==> src/rtl/seg7_pkg.sv <==
// Shared types and hex-to-segment decode for the 7-segment scan driver.
package seg7_pkg;

  typedef enum logic {LIT, GAP} scan_state_t;

  // Bit order gfedcba, 1 = segment lit before polarity is applied.
  localparam logic [6:0] SEG_LUT [16] = '{
    7'h3F, 7'h06, 7'h5B, 7'h4F, 7'h66, 7'h6D, 7'h7D, 7'h07,
    7'h7F, 7'h6F, 7'h77, 7'h7C, 7'h39, 7'h5E, 7'h79, 7'h71
  };

  function automatic logic [6:0] hex_to_seg(input logic [3:0] nibble);
    return SEG_LUT[nibble];
  endfunction

endpackage

==> src/rtl/seg7_scan_driver_if.sv <==
// Display-content inputs and board-facing segment/digit outputs of the scan driver.
interface seg7_scan_driver_if #(
  parameter int DIGITS = 8
);
  logic                  load;
  logic [4*DIGITS-1:0]   value;
  logic [DIGITS-1:0]     dp;
  logic [DIGITS-1:0]     digit_en;
  logic                  lz_en;
  logic [6:0]            segments;
  logic                  dp_out;
  logic [DIGITS-1:0]     digit_sel;
  logic                  scan_wrap;

  modport master (
    output load, value, dp, digit_en, lz_en,
    input  segments, dp_out, digit_sel, scan_wrap
  );

  modport slave (
    input  load, value, dp, digit_en, lz_en,
    output segments, dp_out, digit_sel, scan_wrap
  );
endinterface

==> src/rtl/seg7_scan_timer.sv <==
// Slot sequencer: REFRESH_DIV lit cycles then BLANK_CYCLES dark cycles per digit.
// idx/lit/scan_wrap are register-derived; scan_wrap marks the cycle idx returns to 0.
module seg7_scan_timer
  import seg7_pkg::*;
#(
  parameter int DIGITS       = 8,
  parameter int REFRESH_DIV  = 50000,
  parameter int BLANK_CYCLES = 16,
  localparam int IDX_W       = (DIGITS > 1) ? $clog2(DIGITS) : 1
) (
  input  logic             clk,
  input  logic             rst_n,
  output logic [IDX_W-1:0] idx,
  output logic             lit,
  output logic             scan_wrap
);

  localparam int CNT_MAX = (REFRESH_DIV > BLANK_CYCLES) ? REFRESH_DIV : BLANK_CYCLES;
  localparam int PRE_W   = (CNT_MAX > 1) ? $clog2(CNT_MAX) : 1;

  scan_state_t      state;
  logic [PRE_W-1:0] presc;
  logic             idx_last;

  assign idx_last = (idx == IDX_W'(DIGITS - 1));
  assign lit      = (state == LIT);

  always_ff @(posedge clk or negedge rst_n) begin
    if (!rst_n) begin
      state     <= LIT;
      presc     <= '0;
      idx       <= '0;
      scan_wrap <= 1'b0;
    end else begin
      scan_wrap <= 1'b0;
      case (state)
        LIT: begin
          if (presc == PRE_W'(REFRESH_DIV - 1)) begin
            presc <= '0;
            if (BLANK_CYCLES > 0) begin
              state <= GAP;
            end else begin
              idx       <= idx_last ? '0 : idx + 1'b1;
              scan_wrap <= idx_last;
            end
          end else begin
            presc <= presc + 1'b1;
          end
        end
        GAP: begin
          if (presc == PRE_W'(BLANK_CYCLES - 1)) begin
            presc     <= '0;
            state     <= LIT;
            idx       <= idx_last ? '0 : idx + 1'b1;
            scan_wrap <= idx_last;
          end else begin
            presc <= presc + 1'b1;
          end
        end
        default: state <= LIT;
      endcase
    end
  end

endmodule

==> src/rtl/seg7_scan_driver.sv <==
// Time-multiplexed hex 7-segment driver with shadowed content, blanking and zero suppression.
// Outputs are registered: shadow updates one edge after load, the display one edge later.
module seg7_scan_driver
  import seg7_pkg::*;
#(
  parameter int DIGITS         = 8,
  parameter int REFRESH_DIV    = 50000,
  parameter int BLANK_CYCLES   = 16,
  parameter int SEG_ACTIVE_LOW = 1,
  parameter int DIG_ACTIVE_LOW = 1
) (
  input logic               clk,
  input logic               rst_n,
  seg7_scan_driver_if.slave bus
);

  localparam int           IDX_W   = (DIGITS > 1) ? $clog2(DIGITS) : 1;
  localparam logic         SEG_INV = (SEG_ACTIVE_LOW != 0);
  localparam logic         DIG_INV = (DIG_ACTIVE_LOW != 0);
  localparam logic [6:0]   SEG_OFF = {7{SEG_INV}};
  localparam logic [DIGITS-1:0] SEL_OFF = {DIGITS{DIG_INV}};

  logic [DIGITS-1:0][3:0] value_sh;
  logic [DIGITS-1:0]      dp_sh;
  logic [DIGITS-1:0]      en_sh;

  logic [IDX_W-1:0]  idx;
  logic              lit;
  logic              upper_nz;
  logic              zero_sup;
  logic [6:0]        seg_raw;
  logic              dp_raw;
  logic [DIGITS-1:0] sel_raw;

  seg7_scan_timer #(
    .DIGITS       (DIGITS),
    .REFRESH_DIV  (REFRESH_DIV),
    .BLANK_CYCLES (BLANK_CYCLES)
  ) u_timer (
    .clk       (clk),
    .rst_n     (rst_n),
    .idx       (idx),
    .lit       (lit),
    .scan_wrap (bus.scan_wrap)
  );

  always_ff @(posedge clk or negedge rst_n) begin
    if (!rst_n) begin
      value_sh <= '0;
      dp_sh    <= '0;
      en_sh    <= '1;
    end else if (bus.load) begin
      value_sh <= bus.value;
      dp_sh    <= bus.dp;
      en_sh    <= bus.digit_en;
    end
  end

  // A digit is a leading zero when it and every more significant nibble are zero.
  always_comb begin
    upper_nz = 1'b0;
    for (int i = 0; i < DIGITS; i++) begin
      if (i >= int'(idx) && value_sh[i] != 4'h0) upper_nz = 1'b1;
    end
    zero_sup = bus.lz_en && (idx != '0) && !upper_nz;

    seg_raw = '0;
    dp_raw  = 1'b0;
    sel_raw = '0;
    if (lit) begin
      sel_raw = DIGITS'(1) << idx;
      if (en_sh[idx]) begin
        dp_raw = dp_sh[idx];
        if (!zero_sup) seg_raw = hex_to_seg(value_sh[idx]);
      end
    end
  end

  always_ff @(posedge clk or negedge rst_n) begin
    if (!rst_n) begin
      bus.segments  <= SEG_OFF;
      bus.dp_out    <= SEG_INV;
      bus.digit_sel <= SEL_OFF;
    end else begin
      bus.segments  <= seg_raw ^ SEG_OFF;
      bus.dp_out    <= dp_raw ^ SEG_INV;
      bus.digit_sel <= sel_raw ^ SEL_OFF;
    end
  end

endmodule

==> src/flat_wrapper.sv <==
// flat-port wrapper written by rule: the top's interface ports become plain ports
module seg7_scan_driver_flat import seg7_pkg::*;
#(
  parameter int DIGITS         = 8,
  parameter int REFRESH_DIV    = 50000,
  parameter int BLANK_CYCLES   = 16,
  parameter int SEG_ACTIVE_LOW = 1,
  parameter int DIG_ACTIVE_LOW = 1
)
  (clk, rst_n, bus_load, bus_value, bus_dp, bus_digit_en, bus_lz_en, bus_segments, bus_dp_out, bus_digit_sel, bus_scan_wrap);
  seg7_scan_driver_if #(.DIGITS(DIGITS)) bus_i ();
  input logic clk;
  input logic rst_n;
  input wire logic [$bits(bus_i.load)-1:0] bus_load;
  input wire logic [$bits(bus_i.value)-1:0] bus_value;
  input wire logic [$bits(bus_i.dp)-1:0] bus_dp;
  input wire logic [$bits(bus_i.digit_en)-1:0] bus_digit_en;
  input wire logic [$bits(bus_i.lz_en)-1:0] bus_lz_en;
  output wire logic [$bits(bus_i.segments)-1:0] bus_segments;
  output wire logic [$bits(bus_i.dp_out)-1:0] bus_dp_out;
  output wire logic [$bits(bus_i.digit_sel)-1:0] bus_digit_sel;
  output wire logic [$bits(bus_i.scan_wrap)-1:0] bus_scan_wrap;
  assign bus_i.load = bus_load;
  assign bus_i.value = bus_value;
  assign bus_i.dp = bus_dp;
  assign bus_i.digit_en = bus_digit_en;
  assign bus_i.lz_en = bus_lz_en;
  assign bus_segments = bus_i.segments;
  assign bus_dp_out = bus_i.dp_out;
  assign bus_digit_sel = bus_i.digit_sel;
  assign bus_scan_wrap = bus_i.scan_wrap;
  seg7_scan_driver #(.DIGITS(DIGITS), .REFRESH_DIV(REFRESH_DIV), .BLANK_CYCLES(BLANK_CYCLES), .SEG_ACTIVE_LOW(SEG_ACTIVE_LOW), .DIG_ACTIVE_LOW(DIG_ACTIVE_LOW)) u_core (.clk(clk), .rst_n(rst_n), .bus(bus_i));
endmodule
==> config.mk <==
export PLATFORM = asap7
export DESIGN_NAME = seg7_scan_driver_flat
export DESIGN_NICKNAME = d
export VERILOG_FILES = /design/src/rtl/seg7_pkg.sv /design/src/rtl/seg7_scan_driver_if.sv /design/src/rtl/seg7_scan_timer.sv /design/src/rtl/seg7_scan_driver.sv /design/src/flat_wrapper.sv
export SDC_FILE = /design/constraint.sdc
export NUM_CORES = 1
export LEC_CHECK = 0
export BUFFER_PORTS_ARGS = -buffer_cell BUFx2_ASAP7_75t_R
export CAP_MARGIN = 20
export CORE_AREA = 1 1 12.9 13.1
export CORNER = TC
export DETAILED_ROUTE_END_ITERATION = 10
export DIE_AREA = 0 0 13.9 14.1
export PLACE_DENSITY = 0.71
export REMOVE_ABC_BUFFERS = 1
export SLEW_MARGIN = 15
export SYNTH_ARGS = -nofsm -noshare
export SYNTH_HDL_FRONTEND = slang
export SYNTH_SLANG_ARGS = --single-unit
==> constraint.sdc <==
# times in ps, capacitances in fF
create_clock -name clk -period 420 [get_ports clk]
set_clock_uncertainty 10 [all_clocks]
set_input_delay 0 -clock clk [delete_from_list [all_inputs] [get_ports clk]]
set_output_delay 0 -clock clk [all_outputs]
set_load 3 [all_outputs]
---- Yosys cells after proc, flatten, opt, wreduce, memory -nomap -nowiden ----
Memories as Yosys holds them, arrays and structs flattened.
Index checks and enable logic that the tools add are counted.
cells by class
  multipliers ............................. 0
  eq/ne operators ......................... 3
  shifts and indexed selects .............. 1
  reduce and logical (&&, ||, !) cells .... 20
  $lt $le $gt $ge ......................... 9
  mux-type cells .......................... 31
  bitwise gates (word level) .............. 5
  divide/modulo/power cells ............... 0
  add/subtract/negate cells ............... 2
operator list
  cell                     count
  $mux W7                  5
  $mux W16                 2
  $pmux W16 S2             1
  $reduce_bool A4 Y1       8
  $add A16 B1 Y16 const B  1
  $eq A16 B16 Y1 const B   1
  $eq A16 B4 Y1 const B    1
  $mux W1                  16
  $bmux W4 S3              1
  $ge A3 B3 Y1 const A     3
  $logic_and A1 B1 Y1      9
  $mux W8                  1
  $not A8 Y8               1
  $shl A1 B3 Y8 const A    1
  $not A7 Y7               1
  $bmux W1 S3              2
  $ge A1 B3 Y1 const A     2
  $ge A2 B3 Y1 const A     2
  $ge A5 B5 Y1 const B     1
  $not A4 Y5               1
  $lt A3 B4 Y1 const B     1
  $mux W4                  1
  $add A3 B1 Y3 const B    1
  $eq A3 B3 Y1 const B     1
  other kinds (6)          7
storage, ports and cells
  memories kept ........................... 1
  bits in latches ......................... 0
  logic and storage cells ................. 89
  output and inout port bits .............. 17
  memory bits (read-only) ................. 112
  bits in writable memories ............... 0
  register bits after elaboration ......... 85
  input bits .............................. 52
memory list
  memory           depth  bits a word  read ports  clocked after memory_dff  wr ports  line            source
  (no name shown)  16     7            1           0                         0         seg7_pkg.sv:13  return SEG_LUT[nibble];

---- Depth between registers and ports, before layout ----
  depth in word-level cells ............... 16
  gate-level depth with buffers ........... 8
  mapped depth without buffers ............ 6

---- Modules after synthesis ----
From an unflattened synthesis, not the netlist that was laid out.
unflattened totals
  cells, all modules ...................... 431
  area total of the unflattened synthesis .. 64.531 sq um
modules (own cells, without submodules)
  module            sequential area each (sq um)  times used  cells each  area each (sq um)
  seg7_scan_driver  24.261                        1           339         49.470
  seg7_scan_timer   7.961                         1           92          15.061

---- Least setup slack after synthesis ----
Ideal clock, no wire load.
  path kind ............................... register to register
  start ................................... register u_core.u_timer.presc[0]
  end ..................................... register u_core.u_timer.presc[15]
  arrival time ............................ 351.4 ps
  buffers on the path ..................... 0
  stages on the path, launching flop included .. 7
  setup slack ............................. 40.1 ps
  required time ........................... 391.5 ps
  setup time .............................. 18.5 ps
  period minus slack after synthesis ...... 379.9 ps
  cells stage by stage .................... DFFASRHQNx1 > OR4x1 > OR5x1 > OR5x1 > OR4x1 > XOR2x2 > AND2x4
between the ends
  word-level cells in the longest chain between the ends .. 3
  elaborated cells on any way between the ends .. 6
  classes of those cells .................. add/sub (1); eq/ne (2); mux (3)
RTL lines
  what                                     line                                          source
  from (decl)                              seg7_scan_timer.sv:22                         logic [PRE_W-1:0] presc;
  from (signal assigned)                   seg7_scan_timer.sv:47                         presc <= presc + 1'b1;
  from (signal assigned)                   seg7_scan_timer.sv:57                         presc <= presc + 1'b1;
  $add A16 B1 Y16 (tied with other cells)  seg7_scan_timer.sv:47, seg7_scan_timer.sv:57
  $mux W16, on equally long branches       seg7_scan_timer.sv:51, seg7_scan_timer.sv:38
  $pmux W16 S2 *                           seg7_scan_timer.sv:36                         case (state)
Every way passes the cells marked *; elsewhere a longest branch is shown, timed or not.
A chain may end at the register's enable or synchronous reset.

---- Worst setup path in the final report ----
  start ................................... register u_core.u_timer.presc[1]
  end ..................................... register u_core.u_timer.presc[15]
The elaborated chain is that of the path after synthesis.

==> reports/qor.txt <==
Final period util: 0.942
Total detailed-routing wirelength: 1400 um
Wire length per cell after detailed routing: 1.64 um
Estimated wirelength of the detail-placed design: 851 um
Final antenna diode count: 0
Clock insertion delay at the later pin of the skew report: 65 ps
Total cell area at the placement stage: 73.6 um2
Die Span X: 13.9 um
Path type of the worst setup path: flop to flop
Clock tree root buffer cell: BUFx4_ASAP7_75t_R
Deepest level of the CTS H-tree: 3
GR Util All Layers: 0.0830
Total length of routed M4 wires: 127 um
Cell count after synthesis: 421
# Max-Cap Violations: 0
Post-CTS Repair Setup Buffers: 0
Mapped Avg Cell Area: 0.150 um2
CTS tree: done
Unrepaired setup endpoints after global routing: false
Minimum period implied by the final worst setup slack: 396 ps
Synth cell types: 31
Tightest Hold Check Type: primary input to async pin
Kind of start point of the critical path: flop
Total leakage power: 0.0638 uW
Vertical die dimension: 14.1 um
Clock transition at the registers of the reported paths: 24 ps
First-pass detailed-route iteration total: 4
Post-layout total power: 474 uW
Worst Tran Pin Value: 200 ps
Vias per inst: 6.10
Total of endpoints with negative setup slack in the final report: 0
Max VDD drop: 2.05 mV
Filler instances: 687
Detailed-route via count: 5,189
Number of CTS-inserted buffers: 9
DR iter-0 viols: 126
Headroom to the max-slew limit: 0.375
Number of failing hold endpoints at the final stage: 0
Leftover overflow at the end of global routing: 0
Sequential fraction of the synthesis area: 0.511
Non-filler instance count after layout: 850
Number of gates given a new drive strength after cts: 0
Largest net degree at the start of global routing: 68
Number of buffers between clock root and the deepest sink: 2
Vias in the first global route: 4,638
Final Max Tran Viols: 0
Placer Congestion: 0.549
Area of the die: 196 um2
Max Fclk: 2.53 GHz
Highest-delay cell along the critical path: DFFASRHQNx1_ASAP7_75t_R
Setup WS post-layout: 24.3 ps
Post-Syn Area: 63.0 um2
Worst path cell trace: OR4x1 -> OR5x1 -> OR5x1 -> OR4x1 -> XOR2x2 -> AND2x4
Layout overhead on the synthesized area: 41.3%
P per Cell Area: 5330 nW/um2
Result of the run: finished clean
Largest driver fanout on the critical path: 5
Max stage delay on crit path: 76 ps
Post-Layout Inst Area: 89.1 um2
Share of layout cells above drive strength 1: 0.458
M2 WL: 505 um
Number of buffer cells added on primary ports: 68
Number of register bits inferred by synthesis: 85
Detail Route M3 WL: 719 um
Effective utilization at floorplan: 0.449
Number of warning messages in the yosys log: 1
Required time worst endpoint: 457 ps
Num Clock Sinks: 85
Total negative setup slack: 0 ps
Drc violations: 0
Wire length of the first global-routing pass: 2090 um
Total placed cells including tap cells: 649
Remaining number of nets flagged by the antenna check after routing: 0
Worst setup EP type: flop
Worst slack at placement: 31.1 ps
Length in cells of the worst reg-to-reg path: 6
Placeable core region: 140 um2
I/O pin count: 69
Data arrival time of the critical path: 433 ps
Number of nets at the end of the flow: 811
Number of rows in the core area: 44
[layout make-up]
class | count | area [um2] | share of cell area
flip-flops and latches | 85 | 32.2 | 0.362
multi-input cells | 278 | 27.7 | 0.311
repair buffers | 263 | 19.4 | 0.218
tie cells | 85 | 3.72 | 0.0417
well taps | 88 | 2.57 | 0.0288
clock buffers | 14 | 1.82 | 0.0205
inverters | 37 | 1.62 | 0.0182
[worst paths after layout]
path	start	to	slack, ps
setup / recovery	u_core.u_timer.presc[1]	u_core.u_timer.presc[15]	24
hold / removal	rst_n	u_core.bus.dp_out	0.5
setup reg to reg	u_core.u_timer.presc[1]	u_core.u_timer.presc[15]	24
hold reg to reg	u_core.u_timer.presc[0]	u_core.u_timer.presc[0]	60
max in group asynchronous	rst_n	u_core.value_sh[18]	278
min in group clk	bus_digit_en[2]	u_core.en_sh[2]	9
[through the flow]
stage                      util  hold slack [ps]
final                     0.634            0.471
after detailed placement  0.524             13.8
after global routing      0.634             2.40
after global placement    0.524             13.5
after CTS                 0.607            -41.5
after floorplan               -            -36.7
[where the power goes]
group          switching [uW]  total (uW)  internal, uW
combinational            50.1         112          62.2
clock                    75.3         155          80.2
sequential               11.3         207           195
[cells in the final DEF, fill, tap and decap left out, types with 2 or more instances in the layout]
cell,synthesis,routed
OA21x2_ASAP7_75t_R,4,4
NAND2x1_ASAP7_75t_R,26,26
AO21x1_ASAP7_75t_R,65,65
XNOR2x2_ASAP7_75t_R,4,4
AND2x2_ASAP7_75t_R,38,38
OR3x1_ASAP7_75t_R,9,9
AOI22x1_ASAP7_75t_R,2,2
OR5x1_ASAP7_75t_R,3,3
AND4x1_ASAP7_75t_R,13,13
INVx1_ASAP7_75t_R,37,37
BUFx6f_ASAP7_75t_R,0,2
AO221x1_ASAP7_75t_R,5,5
BUFx4_ASAP7_75t_R,0,9
AND3x1_ASAP7_75t_R,23,23
DFFASRHQNx1_ASAP7_75t_R,85,85
OAI21x1_ASAP7_75t_R,6,6
BUFx2_ASAP7_75t_R,20,254
OA211x2_ASAP7_75t_R,10,10
OR4x1_ASAP7_75t_R,5,5
TIEHIx1_ASAP7_75t_R,1,85
AOI211x1_ASAP7_75t_R,5,5
BUFx8_ASAP7_75t_R,0,4
OR2x2_ASAP7_75t_R,2,2
NOR2x1_ASAP7_75t_R,37,37
XOR2x2_ASAP7_75t_R,9,9
AND5x1_ASAP7_75t_R,4,4
BUFx3_ASAP7_75t_R,0,7
[metal layers]
metal | global-route usage | part of all wire | vias up
M1 | - | - | 2024
M2 | 0.191 | 0.36 | 2806
M3 | 0.163 | 0.51 | 308
M4 | 0.0263 | 0.091 | 49
M5 | 0.0270 | 0.031 | 2
M6 | 0 | 0 | 0
M7 | 0 | 0 | -
[cells by family (layout without fill, tap and decap cells)]
group / count (synthesis) / count (layout) / share of synthesized area
xor+xnor: 13 / 13 / 0.0331
simple gates: 162 / 162 / 0.234
flops: 85 / 85 / 0.511
other cells: 1 / 85 / 0.000694
compound gates: 102 / 102 / 0.170
fa+ha+maj: 1 / 1 / 0.00208
buf+inv: 57 / 314 / 0.0488
[worst max-delay path, delay by kind of cell, from the launching register on]
kind / cells / cell delay (ps)
AND/OR/NAND/NOR: 5 / 254
XOR/XNOR: 1 / 37
flip-flops: 1 / 76
[repair_timing]
item | 4_1_cts | 5_1_grt
endpoints found under the hold margin | 92 | 83
setup endpoints to repair | 0 | 0
hold buffers | 135 | 52
[registers in the layout (all words and copies together) (netlist names)]
register and cells:
u_core.u_timer.scan_wrap 1, u_core.dp_sh 8, u_core.u_timer.state 1, u_core.bus.segments 7
u_core.value_sh 32, u_core.u_timer.idx 3, u_core.u_timer.presc 16, u_core.en_sh 8
u_core.bus.digit_sel 8, u_core.bus.dp_out 1
[cells in the mapped netlist]
cell | count | area [um2]
AO21x1_ASAP7_75t_R | 65 | 5.69
XOR2x2_ASAP7_75t_R | 9 | 1.44
AO211x2_ASAP7_75t_R | 1 | 0.233
DFFASRHQNx1_ASAP7_75t_R | 85 | 32.2
AOI22x1_ASAP7_75t_R | 2 | 0.292
TIEHIx1_ASAP7_75t_R | 1 | 0.0437
XNOR2x2_ASAP7_75t_R | 4 | 0.642
BUFx2_ASAP7_75t_R | 20 | 1.46
OAI21x1_ASAP7_75t_R | 6 | 0.700
AO32x1_ASAP7_75t_R | 1 | 0.117
AND2x2_ASAP7_75t_R | 38 | 3.32
AND2x4_ASAP7_75t_R | 1 | 0.146
AOI21x1_ASAP7_75t_R | 1 | 0.117
AND5x1_ASAP7_75t_R | 4 | 0.467
NAND2x1_ASAP7_75t_R | 26 | 2.27
AOI211x1_ASAP7_75t_R | 5 | 0.875
OR5x1_ASAP7_75t_R | 3 | 0.350
INVx1_ASAP7_75t_R | 37 | 1.62
OR3x1_ASAP7_75t_R | 9 | 0.787
MAJx2_ASAP7_75t_R | 1 | 0.131
AND3x1_ASAP7_75t_R | 23 | 2.01
OR4x1_ASAP7_75t_R | 5 | 0.510
AND4x1_ASAP7_75t_R | 13 | 1.33
AO221x1_ASAP7_75t_R | 5 | 0.729
AO31x2_ASAP7_75t_R | 1 | 0.233
OA33x2_ASAP7_75t_R | 1 | 0.146
OA21x2_ASAP7_75t_R | 4 | 0.408
OA211x2_ASAP7_75t_R | 10 | 1.17
NOR2x1_ASAP7_75t_R | 37 | 3.24
NOR3x1_ASAP7_75t_R | 1 | 0.160
OR2x2_ASAP7_75t_R | 2 | 0.175
Power figures use the tool's default switching activity.
